This run uses the IHP SG13G2 PDK with a modified .lib file. The gates' delay, capacitance and power values were changed, so the results differ from those of the original IHP SG13G2. The other PDK files (.lef, .gds, wire RC) are unchanged.

$ cat src/rtl/arb_mux_stream_if.sv
// arb_mux_stream_if
//   Handshake bundle for the arb_mux_stream N:1 arbitrated stream mux.
//   Parameters: NUM_CH (channel count), WIDTH (data bits per channel).
//   Signals:
//     in_valid  [NUM_CH]        per-channel beat valid      (source -> mux)
//     in_ready  [NUM_CH]        per-channel beat accepted   (mux -> source)
//     in_data   [NUM_CH*WIDTH]  channel i at [i*WIDTH +: WIDTH]
//     in_last   [NUM_CH]        per-channel end-of-packet
//     out_valid                 output register holds a beat
//     out_ready                 sink accepts the beat
//     out_data  [WIDTH]         registered data
//     out_last                  registered last flag
//     out_ch    [CH_W]          channel that supplied the current beat
//   Modports: slave = the mux, master = the sources/sink side.
interface arb_mux_stream_if #(
    parameter int NUM_CH = 4,
    parameter int WIDTH  = 8
);
    localparam int CH_W = $clog2(NUM_CH);

    logic [NUM_CH-1:0]       in_valid;
    logic [NUM_CH-1:0]       in_ready;
    logic [NUM_CH*WIDTH-1:0] in_data;
    logic [NUM_CH-1:0]       in_last;
    logic                    out_valid;
    logic                    out_ready;
    logic [WIDTH-1:0]        out_data;
    logic                    out_last;
    logic [CH_W-1:0]         out_ch;

    modport slave (
        input  in_valid, in_data, in_last, out_ready,
        output in_ready, out_valid, out_data, out_last, out_ch
    );

    modport master (
        output in_valid, in_data, in_last, out_ready,
        input  in_ready, out_valid, out_data, out_last, out_ch
    );
endinterface

$ cat src/rtl/arb_mux_stream.sv
// arb_mux_stream
//   NUM_CH:1 stream multiplexer with round-robin arbitration, valid/ready
//   handshake on every channel and one registered output stage.
//   Throughput is one beat per cycle; latency from acceptance to out_* is
//   one cycle.
//   Ports:
//     clk  - single clock, rising edge
//     rst  - synchronous active-high reset
//     bus  - arb_mux_stream_if.slave (per-channel inputs, registered output)
//   Optional feature (macro ARB_MUX_STREAM_PKT_LOCK_EN):
//     when defined, a channel that starts a packet (beat with in_last=0)
//     keeps the grant until it transfers its in_last=1 beat, so packets
//     from different channels are never interleaved. Ports are identical
//     either way.
module arb_mux_stream #(
    parameter int NUM_CH = 4,
    parameter int WIDTH  = 8
) (
    input  logic              clk,
    input  logic              rst,
    arb_mux_stream_if.slave   bus
);
    localparam int CH_W = $clog2(NUM_CH);

    // Round-robin pointer: last channel granted; search starts at ptr+1.
    logic [CH_W-1:0]  ptr;

    // Output register stage.
    logic             vld_p1;
    logic [WIDTH-1:0] data_p1;
    logic             last_p1;
    logic [CH_W-1:0]  ch_p1;

    logic [WIDTH-1:0] ch_data [NUM_CH];
    logic             rr_vld;
    logic [CH_W-1:0]  rr_grant;
    logic             req;
    logic [CH_W-1:0]  grant;
    logic             load;
    logic             xfer;

    function automatic logic [CH_W-1:0] wrap_idx(input logic [CH_W-1:0] base,
                                                 input int off);
        return CH_W'((int'(base) + off) % NUM_CH);
    endfunction

    for (genvar i = 0; i < NUM_CH; i++) begin : g_unpack
        assign ch_data[i] = bus.in_data[i*WIDTH +: WIDTH];
    end

    // Stage 0: combinational round-robin arbitration over in_valid.
    always_comb begin
        rr_vld   = 1'b0;
        rr_grant = ptr;
        for (int k = 1; k <= NUM_CH; k++) begin
            if (!rr_vld && bus.in_valid[wrap_idx(ptr, k)]) begin
                rr_vld   = 1'b1;
                rr_grant = wrap_idx(ptr, k);
            end
        end
    end

`ifdef ARB_MUX_STREAM_PKT_LOCK_EN
    logic            locked;
    logic [CH_W-1:0] lock_ch;

    // While locked the arbiter is bypassed; the locked channel keeps the
    // grant even when it has nothing to send, stalling the others.
    always_comb begin
        grant = locked ? lock_ch : rr_grant;
        req   = locked ? bus.in_valid[lock_ch] : rr_vld;
    end

    always_ff @(posedge clk) begin
        if (rst) begin
            locked  <= 1'b0;
            lock_ch <= '0;
        end else if (xfer) begin
            if (!bus.in_last[grant]) begin
                locked  <= 1'b1;
                lock_ch <= grant;
            end else begin
                locked  <= 1'b0;
            end
        end
    end
`else
    always_comb begin
        grant = rr_grant;
        req   = rr_vld;
    end
`endif

    // The output register can take a beat when empty or draining this cycle.
    assign load = !vld_p1 || bus.out_ready;
    // rst gates the handshake so no source sees in_ready during reset.
    assign xfer = !rst && load && req;

    always_comb begin
        bus.in_ready = '0;
        if (xfer) begin
            bus.in_ready[grant] = 1'b1;
        end
    end

    // Stage 1: output register.
    always_ff @(posedge clk) begin
        if (rst) begin
            vld_p1  <= 1'b0;
            data_p1 <= '0;
            last_p1 <= 1'b0;
            ch_p1   <= '0;
            ptr     <= CH_W'(NUM_CH - 1);
        end else if (xfer) begin
            vld_p1  <= 1'b1;
            data_p1 <= ch_data[grant];
            last_p1 <= bus.in_last[grant];
            ch_p1   <= grant;
            ptr     <= grant;
        end else if (load) begin
            vld_p1  <= 1'b0;
        end
    end

    assign bus.out_valid = vld_p1;
    assign bus.out_data  = data_p1;
    assign bus.out_last  = last_p1;
    assign bus.out_ch    = ch_p1;
endmodule

$ cat src/flat_wrapper.sv
// flat-port wrapper written by rule: the top's interface ports become plain ports
module arb_mux_stream_flat 
#(
    parameter int NUM_CH = 4,
    parameter int WIDTH  = 8
)
  (clk, rst, bus_in_valid, bus_in_data, bus_in_last, bus_out_ready, bus_in_ready, bus_out_valid, bus_out_data, bus_out_last, bus_out_ch);
  arb_mux_stream_if #(.NUM_CH(NUM_CH), .WIDTH(WIDTH)) bus_i ();
  input  logic clk;
  input  logic rst;
  input wire logic [$bits(bus_i.in_valid)-1:0] bus_in_valid;
  input wire logic [$bits(bus_i.in_data)-1:0] bus_in_data;
  input wire logic [$bits(bus_i.in_last)-1:0] bus_in_last;
  input wire logic [$bits(bus_i.out_ready)-1:0] bus_out_ready;
  output wire logic [$bits(bus_i.in_ready)-1:0] bus_in_ready;
  output wire logic [$bits(bus_i.out_valid)-1:0] bus_out_valid;
  output wire logic [$bits(bus_i.out_data)-1:0] bus_out_data;
  output wire logic [$bits(bus_i.out_last)-1:0] bus_out_last;
  output wire logic [$bits(bus_i.out_ch)-1:0] bus_out_ch;
  assign bus_i.in_valid = bus_in_valid;
  assign bus_i.in_data = bus_in_data;
  assign bus_i.in_last = bus_in_last;
  assign bus_i.out_ready = bus_out_ready;
  assign bus_in_ready = bus_i.in_ready;
  assign bus_out_valid = bus_i.out_valid;
  assign bus_out_data = bus_i.out_data;
  assign bus_out_last = bus_i.out_last;
  assign bus_out_ch = bus_i.out_ch;
  arb_mux_stream #(.NUM_CH(NUM_CH), .WIDTH(WIDTH)) u_core (.clk(clk), .rst(rst), .bus(bus_i));
endmodule
$ cat config.mk
export PLATFORM = ihp-sg13g2
export DESIGN_NAME = arb_mux_stream_flat
export DESIGN_NICKNAME = d
export VERILOG_FILES = /design/src/rtl/arb_mux_stream_if.sv /design/src/rtl/arb_mux_stream.sv /design/src/flat_wrapper.sv
export SDC_FILE = /design/constraint.sdc
export NUM_CORES = 1
export LEC_CHECK = 0
export BUFFER_PORTS_ARGS = -buffer_cell sg13g2_buf_2
export CAP_MARGIN = 10
export CORE_MARGIN = 24
export CORE_UTILIZATION = 30
export DETAILED_ROUTE_END_ITERATION = 10
export GPL_TIMING_DRIVEN = 1
export LIB_FILES = /design/modified/sg13g2_stdcell_typ_1p20V_25C.lib
export PLACE_DENSITY = 0.5
export SLEW_MARGIN = 20
export SYNTH_ARGS = -nofsm -noshare
export SYNTH_HDL_FRONTEND = slang
export SYNTH_SLANG_ARGS = --single-unit
$ cat constraint.sdc
create_clock -name clk -period 1.65 [get_ports clk]
set_input_delay 0.33 -clock clk [delete_from_list [all_inputs] [get_ports clk]]
set_output_delay 0.33 -clock clk [all_outputs]
set_load 0.02 [all_outputs]
$ cat ihp-sg13g2_excerpts/config.mk
# Some lines of ihp-sg13g2/config.mk
# The design's config.mk overrides what is set with ?=.
export DONT_USE_CELLS += \
sg13g2_lgcp_1 \
sg13g2_sighold \
sg13g2_slgcp_1 \
sg13g2_dfrbp_2
export MIN_ROUTING_LAYER    ?= Metal2
export MAX_ROUTING_LAYER    ?= Metal5
$ cat ihp-sg13g2_excerpts/tech.lef
# Some lines of ihp-sg13g2/lef/sg13g2_tech.lef
LAYER Metal2
  TYPE ROUTING ;
  DIRECTION VERTICAL ;
  PITCH 0.48 ;
  WIDTH 0.20 ;
END Metal2
LAYER Metal3
  TYPE ROUTING ;
  DIRECTION HORIZONTAL ;
  PITCH 0.42 ;
  WIDTH 0.20 ;
END Metal3
LAYER Metal4
  TYPE ROUTING ;
  DIRECTION VERTICAL ;
  PITCH 0.48 ;
  WIDTH 0.20 ;
END Metal4
LAYER Metal5
  TYPE ROUTING ;
  DIRECTION HORIZONTAL ;
  PITCH 0.42 ;
  WIDTH 0.20 ;
END Metal5
# Some lines of ihp-sg13g2/lef/sg13g2_stdcell.lef
SITE CoreSite
  CLASS CORE ;
  SIZE 0.48 BY 3.78 ;
END CoreSite
$ cat ihp-sg13g2_excerpts/setRC.tcl
# Some lines of ihp-sg13g2/setRC.tcl
# Resistance in kohm and capacitance in pF, per um of wire. Final timing uses extracted values instead.
set_layer_rc -layer Metal2 -resistance 2.53519E-03 -capacitance 1.69121E-04
set_layer_rc -layer Metal3 -resistance 1.54329E-03 -capacitance 1.82832E-04
set_layer_rc -layer Metal4 -resistance 6.31424E-04 -capacitance 1.66454E-04
set_layer_rc -layer Metal5 -resistance 6.84051E-04 -capacitance 8.57431E-05
set_wire_rc -signal -resistance 2.07259E-03 -capacitance 1.73072E-04
set_wire_rc -clock -resistance 2.48603E-03 -capacitance 1.44812E-04
$ cat ihp-sg13g2_excerpts/modified/cells.lib
/* modified .lib (not the original values) */
/* An excerpt, not the whole library; the values are the modified ones that the flow read. Cells:
   for some kinds of gate, the type with the most instances after synthesis of run 1. Some cells of
   the worst setup path after synthesis of run 1 are included. Delay tables are given for some arcs
   of that path, cut to the rows and columns near its slews and loads. The other tables are samples,
   cut to their first index points. Other cells, attributes and tables are omitted. */
/* /design/modified/sg13g2_stdcell_typ_1p20V_25C.lib (modified) */
library (sg13g2_stdcell_typ_1p20V_25C) {
  delay_model : table_lookup;
  capacitive_load_unit (1,pf);
  leakage_power_unit : "1pW";
  time_unit : "1ns";
  voltage_unit : "1V";
  input_threshold_pct_fall : 50;
  input_threshold_pct_rise : 50;
  nom_voltage : 1.2;
  output_threshold_pct_fall : 50;
  output_threshold_pct_rise : 50;
  slew_lower_threshold_pct_fall : 20;
  slew_lower_threshold_pct_rise : 20;
  slew_upper_threshold_pct_fall : 80;
  slew_upper_threshold_pct_rise : 80;
  power_lut_template (POWER_7x7ds1) {
    variable_1 : input_transition_time;
    variable_2 : total_output_net_capacitance;
  }
  lu_table_template (TIMING_DELAY_7x7ds1) {
    variable_1 : input_net_transition;
    variable_2 : total_output_net_capacitance;
  }
  power_lut_template (passive_POWER_7x1ds1) {
    variable_1 : input_transition_time;
  }
  cell (sg13g2_a21oi_1) {
    area : 9.072;
    cell_leakage_power : 65.2519;
    pin (Y) {
      direction : "output";
      function : "!((A1*A2)+B1)";
      timing () {
        related_pin : "A1";
        timing_sense : negative_unate;
        timing_type : combinational;
        cell_rise (TIMING_DELAY_7x7ds1) {
          index_1 ("0.0186, 0.0966");
          index_2 ("0.001, 0.0234, 0.039");
          values ( \
            "0.0309607, 0.117944, 0.177366", \
            "0.0479475, 0.139367, 0.199069" \
          );
        }
      }
      internal_power () {
        related_pin : "B1";
        rise_power (POWER_7x7ds1) {
          index_1 ("0.0186, 0.0966");
          index_2 ("0.001, 0.0234, 0.039");
          values ( \
            "0.00231502, 0.00277691, 0.0027343", \
            "0.00225366, 0.00252001, 0.00256959" \
          );
        }
      }
    }
    pin (A1) {
      direction : "input";
      capacitance : 0.00322489;
    }
    pin (A2) {
      direction : "input";
      capacitance : 0.00326295;
    }
    pin (B1) {
      direction : "input";
      capacitance : 0.00307977;
    }
  }
  cell (sg13g2_and4_1) {
    area : 14.5152;
    cell_leakage_power : 72.9163;
    pin (X) {
      direction : "output";
      function : "(A*B*C*D)";
      timing () {
        related_pin : "A";
        timing_sense : positive_unate;
        timing_type : combinational;
        cell_rise (TIMING_DELAY_7x7ds1) {
          index_1 ("0.0186, 0.0966");
          index_2 ("0.001, 0.0234, 0.039");
          values ( \
            "0.0841994, 0.145521, 0.179241", \
            "0.106456, 0.168286, 0.201946" \
          );
        }
      }
    }
    pin (A) {
      direction : "input";
      capacitance : 0.00189582;
    }
    pin (B) {
      direction : "input";
      capacitance : 0.00199663;
    }
    pin (C) {
      direction : "input";
      capacitance : 0.00199295;
    }
    pin (D) {
      direction : "input";
      capacitance : 0.00199932;
    }
  }
  cell (sg13g2_buf_1) {
    area : 7.2576;
    cell_leakage_power : 45.23;
    pin (X) {
      direction : "output";
      function : "A";
      timing () {
        related_pin : "A";
        timing_sense : positive_unate;
        timing_type : combinational;
        cell_fall (TIMING_DELAY_7x7ds1) {
          index_1 ("0.0186, 0.0966, 0.174");
          index_2 ("0.001, 0.0234");
          values ( \
            "0.0558602, 0.114364", \
            "0.0906102, 0.150664", \
            "0.111746, 0.173272" \
          );
        }
      }
    }
    pin (A) {
      direction : "input";
      capacitance : 0.00174281;
    }
  }
  cell (sg13g2_buf_2) {
    area : 9.072;
    pin (X) {
      direction : "output";
      function : "A";
      timing () {
        related_pin : "A";
        timing_sense : positive_unate;
        timing_type : combinational;
        cell_fall (TIMING_DELAY_7x7ds1) {
          index_1 ("0.0186, 0.0966");
          index_2 ("0.001, 0.0468, 0.078");
          values ( \
            "0.0647106, 0.129922, 0.167168", \
            "0.103168, 0.169758, 0.207094" \
          );
        }
      }
    }
    pin (A) {
      direction : "input";
      capacitance : 0.00201683;
    }
  }
  cell (sg13g2_dfrbpq_1) {
    area : 48.9888;
    cell_leakage_power : 250.153;
    pin (Q) {
      direction : "output";
      function : "IQ";
      timing () {
        related_pin : "CLK";
        timing_sense : non_unate;
        timing_type : rising_edge;
        cell_rise (TIMING_DELAY_7x7ds1) {
          index_1 ("0.0186, 0.0966, 0.174");
          index_2 ("0.001, 0.0234, 0.039");
          values ( \
            "0.148496, 0.210478, 0.251628", \
            "0.184189, 0.246717, 0.287977", \
            "0.208574, 0.270987, 0.312237" \
          );
        }
      }
    }
    pin (CLK) {
      direction : "input";
      capacitance : 0.00299125;
      internal_power () {
        rise_power (passive_POWER_7x1ds1) {
          index_1 ("0.0186, 0.0966, 0.174");
          values ( \
            "0.0111573, 0.0107671, 0.0107938" \
          );
        }
      }
    }
    pin (D) {
      direction : "input";
      capacitance : 0.00153319;
    }
    pin (RESET_B) {
      direction : "input";
      capacitance : 0.00549359;
    }
    ff (IQ,IQN) {
      clear : "RESET_B'";
      clocked_on : "CLK";
      next_state : "D";
    }
  }
  cell (sg13g2_inv_1) {
    area : 5.4432;
    cell_leakage_power : 28.3514;
    pin (Y) {
      direction : "output";
      function : "!(A)";
      timing () {
        related_pin : "A";
        timing_sense : negative_unate;
        timing_type : combinational;
        cell_rise (TIMING_DELAY_7x7ds1) {
          index_1 ("0.0186, 0.0966, 0.174");
          index_2 ("0.001, 0.0234, 0.039");
          values ( \
            "0.0220042, 0.0908397, 0.137107", \
            "0.0426217, 0.136296, 0.184406", \
            "0.0529215, 0.172302, 0.226024" \
          );
        }
      }
    }
    pin (A) {
      direction : "input";
      capacitance : 0.00223661;
    }
  }
  cell (sg13g2_mux2_1) {
    area : 18.144;
    cell_leakage_power : 88.682;
    pin (X) {
      direction : "output";
      function : "(!S*A0)+(S*A1)";
      timing () {
        related_pin : "A0";
        timing_sense : positive_unate;
        timing_type : combinational;
        cell_rise (TIMING_DELAY_7x7ds1) {
          index_1 ("0.0186, 0.0966");
          index_2 ("0.001, 0.0234");
          values ( \
            "0.049768, 0.0942547", \
            "0.0721395, 0.116836" \
          );
        }
      }
    }
    pin (A0) {
      direction : "input";
      capacitance : 0.00258591;
    }
    pin (A1) {
      direction : "input";
      capacitance : 0.00268269;
    }
    pin (S) {
      direction : "input";
      capacitance : 0.00469679;
    }
  }
  cell (sg13g2_nand2_1) {
    area : 7.2576;
    cell_leakage_power : 49.5598;
    pin (Y) {
      direction : "output";
      function : "!(A*B)";
      timing () {
        related_pin : "A";
        timing_sense : negative_unate;
        timing_type : combinational;
        cell_rise (TIMING_DELAY_7x7ds1) {
          index_1 ("0.0186, 0.0966, 0.174");
          index_2 ("0.001, 0.0234, 0.039");
          values ( \
            "0.0240811, 0.0920719, 0.137902", \
            "0.0463279, 0.137284, 0.184748", \
            "0.0574301, 0.173106, 0.22624" \
          );
        }
      }
    }
    pin (A) {
      direction : "input";
      capacitance : 0.00242418;
    }
    pin (B) {
      direction : "input";
      capacitance : 0.00250162;
    }
  }
  cell (sg13g2_nor3_1) {
    area : 9.072;
    pin (Y) {
      direction : "output";
      function : "!(A+B+C)";
      timing () {
        related_pin : "B";
        timing_sense : negative_unate;
        timing_type : combinational;
        cell_rise (TIMING_DELAY_7x7ds1) {
          index_1 ("0.0186, 0.0966, 0.174");
          index_2 ("0.001, 0.0234");
          values ( \
            "0.0827414, 0.313391", \
            "0.11192, 0.346717", \
            "0.130411, 0.377154" \
          );
        }
      }
    }
    pin (A) {
      direction : "input";
      capacitance : 0.00273999;
    }
    pin (B) {
      direction : "input";
      capacitance : 0.00275026;
    }
    pin (C) {
      direction : "input";
      capacitance : 0.00263787;
    }
  }
  cell (sg13g2_nor4_1) {
    area : 10.8864;
    cell_leakage_power : 42.8976;
    pin (Y) {
      direction : "output";
      function : "!(A+B+C+D)";
      internal_power () {
        related_pin : "D";
        rise_power (POWER_7x7ds1) {
          index_1 ("0.0186, 0.0966");
          index_2 ("0.001, 0.0234");
          values ( \
            "0.00371641, 0.0040329", \
            "0.00354212, 0.00379443" \
          );
        }
      }
    }
    pin (A) {
      direction : "input";
      capacitance : 0.00271794;
    }
    pin (B) {
      direction : "input";
      capacitance : 0.00273273;
    }
    pin (C) {
      direction : "input";
      capacitance : 0.00270482;
    }
    pin (D) {
      direction : "input";
      capacitance : 0.00257766;
    }
  }
  cell (sg13g2_o21ai_1) {
    area : 9.072;
    cell_leakage_power : 83.5824;
    pin (Y) {
      direction : "output";
      function : "!((A1+A2)*B1)";
      timing () {
        related_pin : "A1";
        timing_sense : negative_unate;
        timing_type : combinational;
        cell_rise (TIMING_DELAY_7x7ds1) {
          index_1 ("0.0186, 0.0966, 0.174");
          index_2 ("0.001, 0.0234, 0.039");
          values ( \
            "0.0507995, 0.169957, 0.251548", \
            "0.0724647, 0.194584, 0.276391", \
            "0.0865518, 0.215661, 0.297767" \
          );
        }
      }
    }
    pin (A1) {
      direction : "input";
      capacitance : 0.00269724;
    }
    pin (A2) {
      direction : "input";
      capacitance : 0.00267248;
    }
    pin (B1) {
      direction : "input";
      capacitance : 0.0025677;
    }
  }
  cell (sg13g2_or2_1) {
    area : 9.072;
    cell_leakage_power : 62.0433;
    pin (X) {
      direction : "output";
      function : "(A+B)";
    }
    pin (A) {
      direction : "input";
      capacitance : 0.00234531;
    }
    pin (B) {
      direction : "input";
      capacitance : 0.00218226;
    }
  }
  cell (sg13g2_or3_1) {
    area : 12.7008;
    pin (X) {
      direction : "output";
      function : "(A+B+C)";
      timing () {
        related_pin : "A";
        timing_sense : positive_unate;
        timing_type : combinational;
        cell_fall (TIMING_DELAY_7x7ds1) {
          index_1 ("0.0186, 0.0966");
          index_2 ("0.001, 0.0234");
          values ( \
            "0.15158, 0.237016", \
            "0.182369, 0.267982" \
          );
        }
      }
    }
    pin (A) {
      direction : "input";
      capacitance : 0.00246452;
    }
    pin (B) {
      direction : "input";
      capacitance : 0.00240125;
    }
    pin (C) {
      direction : "input";
      capacitance : 0.00228293;
    }
  }
  cell (sg13g2_tiehi) {
    area : 7.2576;
    cell_leakage_power : 37.1623;
    pin (L_HI) {
      direction : "output";
      function : "1";
    }
  }
}
The following results are with the modified .lib, not the original.
Cells and area after synthesis of run 1, for the excerpt's cell types
{"cell_type": "a21oi_1", "count": 39, "total_area_um2": 353.8}
{"cell_type": "nor4_1", "count": 36, "total_area_um2": 391.9}
{"cell_type": "nand2_1", "count": 22, "total_area_um2": 159.7}
{"cell_type": "inv_1", "count": 20, "total_area_um2": 108.9}
{"cell_type": "and4_1", "count": 18, "total_area_um2": 261.3}
{"cell_type": "dfrbpq_1", "count": 14, "total_area_um2": 685.8}
{"cell_type": "o21ai_1", "count": 11, "total_area_um2": 99.8}
{"cell_type": "buf_1", "count": 10, "total_area_um2": 72.6}
{"cell_type": "mux2_1", "count": 9, "total_area_um2": 163.3}
{"cell_type": "buf_2", "count": 9, "total_area_um2": 81.6}
{"cell_type": "nor3_1", "count": 5, "total_area_um2": 45.4}
{"cell_type": "or2_1", "count": 2, "total_area_um2": 18.1}
{"cell_type": "or3_1", "count": 1, "total_area_um2": 12.7}
{"cell_type": "tiehi", "count": 1, "total_area_um2": 7.3}
{"cell_type": "types not in the excerpt (12)", "count": 56, "total_area_um2": 656.8}
{"cell_type": "total", "count": 253, "total_area_um2": 3119.0}

Worst setup path after synthesis of run 1, arc by arc
OpenSTA, ideal clock, no wires.
{"block": "synth_path_start", "path_type": "input -> output", "input_arrival_ns": 0.3300}
{"cell_type": "buf_1", "pins": "A to X", "edge_in_out": "fall to fall", "in_slew_ns": 0.0000, "fanout": 7, "load_cap_pF": 0.0152, "arc_delay_ns": 0.0845, "out_arrival_ns": 0.4145}
{"cell_type": "or3_1", "pins": "A to X", "edge_in_out": "fall to fall", "in_slew_ns": 0.0590, "fanout": 1, "load_cap_pF": 0.0020, "arc_delay_ns": 0.1713, "out_arrival_ns": 0.5858}
{"cell_type": "buf_2", "pins": "A to X", "edge_in_out": "fall to fall", "in_slew_ns": 0.0358, "fanout": 4, "load_cap_pF": 0.0097, "arc_delay_ns": 0.0857, "out_arrival_ns": 0.6715}
{"cell_type": "buf_2", "pins": "A to X", "edge_in_out": "fall to fall", "in_slew_ns": 0.0307, "fanout": 10, "load_cap_pF": 0.0264, "arc_delay_ns": 0.1069, "out_arrival_ns": 0.7784}
{"cell_type": "nor3_1", "pins": "B to Y", "edge_in_out": "fall to rise", "in_slew_ns": 0.0558, "fanout": 1, "load_cap_pF": 0.0200, "arc_delay_ns": 0.2940, "out_arrival_ns": 1.0724}
{"block": "synth_path_end", "t_arrival_ns": 1.0724, "t_required_ns": 1.3200, "path_slack_ns": 0.2476}

The following results are with the modified .lib, not the original.
==> impl_metrics.ini, run 1 <==
[synthesis]
ys_seq_area_share_pct = 22.0
syn_area_um2 = 3120
yosysUniqueCellTypes = 26
ys_ff_latch = 14
syn_inst = 253
ys_warn_count = 1
synth_flop_cell = dfrbpq_1
syn_area_per_cell_um2 = 12.3

[cts]
cts.clk_slew.worst_paths_ns = 0.06
clk_latency_ns = 0.18
postCtsSetupRepairBufs = 0
cts_hold_buffers = 0
cts_max_path_buffers = 2
cts_max_level = 1
cts_tree = done
ctsResizeCount = 0
numCtsBuffers = 3
clkSinkCount = 14
cts-root-buf = buf_4

[sta]
worstMarginPinSlew_ns = 0.270
rsz0062_at_grt = false
max_freq_mhz = 687
maxSlewViolCount = 0
slew_headroom_pct = 89.2
finalClockSkew_ns = 0.000846
finalHoldViolCount = 0
period_share_pct = 88.3
setup_tns_ns = 0
setup_viol = 0
fanout_violations = 0
min_period_ns = 1.46

[global_routing]
grt_pass1_wl_um = 13200
grtUsageTotal_pct = 5.11
antenna_found_initial = 0
grt.overflow.total = 0
grt_max_degree = 9
grt_pass1_vias = 2107

[min_path]
holdPathStages = 2
hold_end = u_core.bus.out_data[3]
hp-start = u_core.bus.out_data[3]
min_path_type = flip-flop to flip-flop

[placed_design]
dp_hpwl_um = 7170
io_buffers = 58
place_area_um2 = 3810
gp_routability_congestion = 0.499
placed_cells = 351

[detailed_routing]
ant_nets = 0
first_iter_violations = 87
vias = 2049
wl_um = 8440
wl_per_cell_um = 23.9
firstDrtPassIters = 4
vias_per_cell = 5.79
route.detailed.drc = 0

[finish]
nFillCells = 694
drive_gt1_share_pct = 19.5
mostFrequentLayoutCells = buf_2, buf_1, a21oi_1, nor4_1, nand2_1
layoutNonFillerInstCount = 354
antennaDiodeCount = 0
nNetsFinal = 399
fin_area_um2 = 3860
area_delta_synth_final_pct = 23.6
final_common_cell = buf_2

[floorplanning]
ios = 59
fp-row-count = 26
die_area_um2 = 22500
fp.dieW_um = 150
die_y_um = 150
start_util_pct = 31.2
core_area_um2 = 10000
nWellTaps = 0

[critical_path]
rrSetupSlack_ns = 0.33
critPathArrivalTime_ns = 1.13
r2r_end = u_core.bus.out_data[1]
required_ns = 1.32
crit_fanout = 7
r2r_cells = 8
rr_startpoint = u_core.ptr[1]
worst_setup_path_end_kind = output pin
setup.worst_path.class = flip-flop to output pin
crit_path_start_kind = flip-flop

[job]
cap_violations = 0

[power]
p_per_area_nw_per_um2 = 314
leakagePower_uw = 0.243
worst_ir_drop_vdd_mv = 4.47

[status]
status = completed
[per-layer routing]
layer	vias up	wire length [um]	GRT usage [%]
Metal2	917	4470	12.6
Metal4	0	110	0.124
Metal5	-	0	0
Metal1	1103	-	-
Metal3	29	3870	8.21
[stage by stage]
step	utilization (%)	worst slack (ns)	power [uW]	hold WS [ns]
6_report	38.6	0.193	1210	0.275
5_1_grt	38.6	0.0737	1280	0.295
4_1_cts	38.6	0.172	1220	0.278
3_5_place_dp	38.1	0.154	1050	0.262
3_3_place_gp	38.1	0.169	1050	0.260
2_1_floorplan	-	0.248	885	0.306
[layout make-up]
cell class / count / area, um2 / share of cell area, %
Sequential cell: 14 / 686 / 17.8
Inverter: 20 / 109 / 2.82
Multi-Input combinational cell: 188 / 1970 / 51.0
Clock buffer: 3 / 43.5 / 1.13
Tie cell: 14 / 102 / 2.64
Timing Repair Buffer: 115 / 949 / 24.6
[state kept, by name, summed over array words and instances, names as in the netlist]
signal	cells
u_core.ptr	2
u_core.bus.out_valid	1
u_core.bus.out_ch	2
u_core.bus.out_data	8
u_core.bus.out_last	1
[report_power, final]
group          internal [uW]  total (uW)  switching, uW
logic                    276         502            226
registers                519         536           16.7
clock network           99.6         173           72.8
[worst max path at each step]
stage,start,end,depth (start not counted)
floorplan,rst,bus_in_ready[1],5
global placement,bus_in_valid[3],u_core.bus.out_data[0],7
detailed placement,bus_in_valid[3],u_core.bus.out_data[5],7
CTS,u_core.ptr[0],bus_in_ready[0],6
global route,u_core.ptr[0],bus_in_ready[0],6
finish,u_core.ptr[0],bus_in_ready[0],6
[critical path, stage by stage, from the launching register on]
cell and delay, ns:
dfrbpq_1 0.21, nand2b_1 0.18, a21oi_1 0.07, a221oi_1 0.14, inv_1 0.09, nor3_1 0.12, buf_2 0.14
[cell usage after synthesis, types with 2 or more instances]
master    instances  area [um2]
nand3b_1          9         114
and4_1           18         261
nand2b_1         21         191
nor4_1           36         392
inv_1            20         109
buf_8             4        94.3
o21ai_1          11        99.8
nor2b_1           3        27.2
mux2_1            9         163
buf_4             7         102
buf_1            10        72.6
a21oi_1          39         354
nor2_1            6        43.5
nor3_1            5        45.4
dfrbpq_1         14         686
nand2_1          22         160
buf_2             9        81.6
or2_1             2        18.1
[cells by family after synthesis]
group | synth area share (%)
buffers and inverters | 14.7
multiplexers | 5.24
flip-flops | 22.0
other | 0.233
AND/OR/NAND/NOR | 42.4
AO/OA/AOI/OAI | 15.4
Note: power is estimated with default switching activity, not from simulation.
==> inputs of run 2 (changes only) <==
--- a/config.mk
+++ b/config.mk
@@ -13,6 +13,7 @@
 export GPL_TIMING_DRIVEN = 1
 export LIB_FILES = /design/modified/sg13g2_stdcell_typ_1p20V_25C.lib
 export PLACE_DENSITY = 0.5
+export RECOVER_POWER = 25
 export SLEW_MARGIN = 20
 export SYNTH_ARGS = -nofsm -noshare
 export SYNTH_HDL_FRONTEND = slang
The following results are with the modified .lib, not the original.
==> impl_metrics.ini, run 2 (synthesized netlist as in run 1, its figures left out) <==
[status]
status = completed

[floorplanning]
ios = 59
fp-row-count = 26
core_area_um2 = 10000
die_area_um2 = 22500
die_y_um = 150
nWellTaps = 0
start_util_pct = 31.2
fp.dieW_um = 150

[sta]
period_share_pct = 88.3
maxSlewViolCount = 0
max_freq_mhz = 687
min_period_ns = 1.46
rsz0062_at_grt = false
slew_headroom_pct = 89.2
fanout_violations = 0
worstMarginPinSlew_ns = 0.270
finalHoldViolCount = 0
setup_tns_ns = 0
finalClockSkew_ns = 0.000905
setup_viol = 0

[critical_path]
crit_path_start_kind = flip-flop
setup.worst_path.class = flip-flop to output pin
crit_fanout = 7
critical_path_buf_inv_count = 2
cp_top_family = simple AND/OR/NAND/NOR gates
crit_cells = 6
path_cells = nand2b_1 > a21oi_1 > a221oi_1 > inv_1 > nor3_1 > buf_2
worst_setup_path_end_kind = output pin
critPathArrivalTime_ns = 1.13
required_ns = 1.32
cp_slowest_cell = dfrbpq_1
r2r_cells = 8
cpPeakStageDelay_ns = 0.21

[detailed_routing]
vias = 2047
wl_per_cell_um = 23.8
first_iter_violations = 89
firstDrtPassIters = 5
vias_per_cell = 5.78
ant_nets = 0
route.detailed.drc = 0
wl_um = 8420

[power]
clkPwrFrac_pct = 14.4
worst_ir_drop_vdd_mv = 2.93
p_per_area_nw_per_um2 = 313
netSwitchingPower_uw = 314
swShare_pct = 26.1
seqPwrFrac_pct = 44.6
internal_power_uw = 887
pwr-share-comb_pct = 41.1
leakagePower_uw = 0.244

[job]
cap_violations = 0

[cts]
cts.clk_slew.worst_paths_ns = 0.06
numCtsBuffers = 3
clkSinkCount = 14
cts_tree = done
cts_hold_buffers = 0
cts_max_path_buffers = 2
clk_latency_ns = 0.18
cts_max_level = 1
ctsResizeCount = 0
cts-root-buf = buf_4
postCtsSetupRepairBufs = 0

[placed_design]
io_buffers = 58
gp_routability_congestion = 0.499
place_area_um2 = 3810
dp_hpwl_um = 7170

[min_path]
min_path_type = flip-flop to flip-flop
holdPathStages = 2

[global_routing]
grt_pass1_wl_um = 13200
grt.overflow.total = 0
antenna_found_initial = 0
grt_pass1_vias = 2107
grtUsageTotal_pct = 5.11
grt_max_degree = 9

[finish]
largest_reg_flops = 8
drive_gt1_share_pct = 17.5
area_delta_synth_final_pct = 23.2
regArea_um2 = 686
multi_input_area_um2 = 1970
final_common_cell = buf_1
fin_area_um2 = 3840
antennaDiodeCount = 0
nNetsFinal = 399
nFillCells = 692
mostFrequentLayoutCells = buf_1, buf_2, a21oi_1, nor4_1, nand2_1
==> run 2: cell count changes in the layout (fill, tap and decap cells not counted) <==
cell,previous run,this run
buf_1,52,59
buf_2,63,56
==> run 2: worst reg2reg max path, stage delays in order, from the launching register on <==
cell and delay (ns):
dfrbpq_1 0.26, buf_1 0.18, buf_1 0.14, buf_1 0.16, nand2b_1 0.11, a21oi_1 0.02, nor4_1 0.21, mux2_1 0.10
o21ai_1 0.04
==> run 2: area by class of cell <==
cell class	instances	area share (%)
multi-input combinational	188	51.2
timing repair buffer	115	24.4
sequential	14	17.8
inverter	20	2.83
tie	14	2.64
clock buffer	3	1.13
==> run 2: final timing paths <==
check	start	endpoint	slack, ns
setup reg to reg	u_core.ptr[1]	u_core.bus.out_data[1]	0.33
setup / recovery	u_core.ptr[0]	bus_in_ready[0]	0.19
hold / removal	u_core.bus.out_data[3]	u_core.bus.out_data[3]	0.27
hold reg to reg	u_core.bus.out_data[3]	u_core.bus.out_data[3]	0.27
==> run 2: metal layers <==
| layer | up-vias | wire [um] | global-route usage (%) |
|---|---|---|---|
| Metal5 | - | 0 | 0 |
| Metal4 | 0 | 110 | 0.124 |
| Metal3 | 24 | 3850 | 8.21 |
| Metal2 | 920 | 4460 | 12.6 |
| Metal1 | 1103 | - | - |
==> run 2: power groups by stage <==
stage               Combinational (uW)  Sequential (uW)  Clock, uW
floorplan                          323              562          0
global placement                   505              545          0
detailed placement                 505              544          0
CTS                                507              537        176
global route                       548              539        189
finish                             494              535        173
==> run 2: stage by stage <==
step | setup slack, ns | instances | hold WS (ns) | utilization (%) | power, uW
floorplan | 0.248 | 266 | 0.306 | - | 885
global placement | 0.169 | 351 | 0.260 | 38.1 | 1050
detailed placement | 0.154 | 351 | 0.262 | 38.1 | 1050
CTS | 0.172 | 354 | 0.278 | 38.6 | 1220
global route | 0.0737 | 354 | 0.295 | 38.4 | 1280
finish | 0.193 | 354 | 0.273 | 38.4 | 1200
==> inputs of run 3 (changes only) <==
--- a/config.mk
+++ b/config.mk
@@ -12,7 +12,7 @@
 export DETAILED_ROUTE_END_ITERATION = 10
 export GPL_TIMING_DRIVEN = 1
 export LIB_FILES = /design/modified/sg13g2_stdcell_typ_1p20V_25C.lib
-export PLACE_DENSITY = 0.5
+export PLACE_DENSITY = 0.52
 export RECOVER_POWER = 25
 export SLEW_MARGIN = 20
 export SYNTH_ARGS = -nofsm -noshare
==> constraint.sdc (replaced) <==
create_clock -name clk -period 1.31 [get_ports clk]
set_input_delay 0.262 -clock clk [delete_from_list [all_inputs] [get_ports clk]]
set_output_delay 0.262 -clock clk [all_outputs]
set_load 0.02 [all_outputs]
The following results are with the modified .lib, not the original.
==> impl_metrics.ini, run 3 (synthesized netlist as in run 1, its figures left out) <==
[sta]
setup_tns_ns = 0
finalHoldViolCount = 0
rsz0062_at_grt = true
fanout_violations = 0
min_period_ns = 1.28
worstMarginPinSlew_ns = 0.230
setup_viol = 0
finalClockSkew_ns = 0.00201
max_freq_mhz = 779
slew_headroom_pct = 90.8
maxSlewViolCount = 0
hold_ws_ns = 0.272
period_share_pct = 97.9

[placed_design]
place_area_um2 = 3950
io_buffers = 58
dp_hpwl_um = 7540
gp_routability_congestion = 0.484

[critical_path]
critPathArrivalTime_ns = 1.02
critical_path_buf_inv_count = 2
path_cells = buf_2 > or2_2 > nand2_1 > a21o_1 > nand2_2 > nor2_2 > buf_8
crit_path_start_kind = input pin
setup.worst_path.class = input pin to output pin
worst_setup_path_end_kind = output pin
required_ns = 1.05
cpPeakStageDelay_ns = 0.20
cp_slowest_cell = or2_2
cp_top_family = simple AND/OR/NAND/NOR gates
crit_fanout = 7

[finish]
fin_area_um2 = 4090
drive_gt1_share_pct = 25.1
area_delta_synth_final_pct = 31.1
antennaDiodeCount = 0
final_common_cell = buf_2
nFillCells = 672
largest_reg_flops = 8
nNetsFinal = 416
mostFrequentLayoutCells = buf_2, buf_1, a21oi_1, nor4_1, nand2_1

[cts]
clkSinkCount = 14
cts.clk_slew.worst_paths_ns = 0.05
cts_tree = done
numCtsBuffers = 3
cts-root-buf = buf_4
clk_latency_ns = 0.18
cts_max_level = 1
cts_max_path_buffers = 2

[detailed_routing]
wl_metal3_um = 3830
vias = 2110
wl_metal4_um = 148
route.detailed.drc = 0
ant_nets = 0
first_iter_violations = 128
vias_per_cell = 5.69
wl_um = 8950
metal2Wirelength_um = 4960
wl_per_cell_um = 24.1
firstDrtPassIters = 4

[global_routing]
grtUsageTotal_pct = 5.34
antenna_found_initial = 0
metal3_usage_pct = 8.09
grt_pass1_vias = 2152
grt_pass1_wl_um = 13700
use_metal2_pct = 14.0
busiest_layer = Metal2
grt.overflow.total = 0
global_route.usage.metal4_pct = 0
grt_max_degree = 9

[floorplanning]
die_y_um = 150
die_area_um2 = 22500
ios = 59
fp.dieW_um = 150
fp-row-count = 26
start_util_pct = 31.2
core_area_um2 = 10000
nWellTaps = 0

[power]
p_per_area_nw_per_um2 = 388
worst_ir_drop_vdd_mv = 4.35
leakagePower_uw = 0.237

[job]
cap_violations = 0

[min_path]
min_path_type = flip-flop to flip-flop

[status]
status = completed
==> run 3: cell types whose count changed in the layout (fill, tap and decap cells not counted), sizes merged <==
cell	delta
buf	+17
==> run 3: what timing repair did <==
item,in CTS,in global routing
setup buffers,1,2
hold buffers,0,0
endpoints found under the hold margin,0,0
setup endpoints to repair,4,6
resized for setup,4,12
pin swaps,1,7
==> run 3: worst paths after layout <==
path	end	cells past startpoint	slack [ns]	from
hold / removal	u_core.bus.out_ch[1]	2	0.27	u_core.bus.out_ch[1]
setup reg to reg	u_core.bus.out_data[6]	8	0.12	u_core.ptr[0]
hold reg to reg	u_core.bus.out_ch[1]	2	0.27	u_core.bus.out_ch[1]
setup / recovery	bus_in_ready[2]	7	0.03	bus_in_valid[1]
==> run 3: cell type report <==
| class | count | area [um2] | area share [%] |
|---|---|---|---|
| Multi-Input combinational cell | 188 | 2000 | 49.0 |
| Timing Repair Buffer | 132 | 1140 | 27.9 |
| Sequential cell | 14 | 689 | 16.9 |
| Inverter | 20 | 111 | 2.71 |
| Tie cell | 14 | 102 | 2.49 |
| Clock buffer | 3 | 43.5 | 1.07 |
==> run 3: metal layers <==
layer   vias up  part of all wire (%)
Metal1     1139                     -
Metal2      930                    55
Metal3       41                    43
Metal4        0                   1.7
Metal5        -                     0
==> run 3: tightest hold or removal path: cells and delay by family, from the launching register on <==
family             cells  cell delay, ns
and+or+nand+nor        1            0.04
DFF                    1            0.17
AOI/OAI and AO/OA      1            0.04
==> run 3: report_power, final <==
| group | internal, uW | switching, uW |
|---|---|---|
| registers | 656 | 20.6 |
| clock network | 125 | 89.2 |
| logic | 396 | 300 |
| total | 1180 | 410 |
==> run 3: stage by stage <==
| step | std cells | utilization (%) | power [uW] | setup WS (ns) |
|---|---|---|---|---|
| global route | 371 | 40.9 | 1680 | -0.0422 |
| detailed placement | 366 | 39.5 | 1360 | -0.0464 |
| finish | 371 | 40.9 | 1590 | 0.0271 |
| floorplan | 266 | - | 1110 | 0.0436 |
| global placement | 366 | 39.5 | 1350 | -0.0255 |
| CTS | 370 | 40.1 | 1580 | -0.00291 |
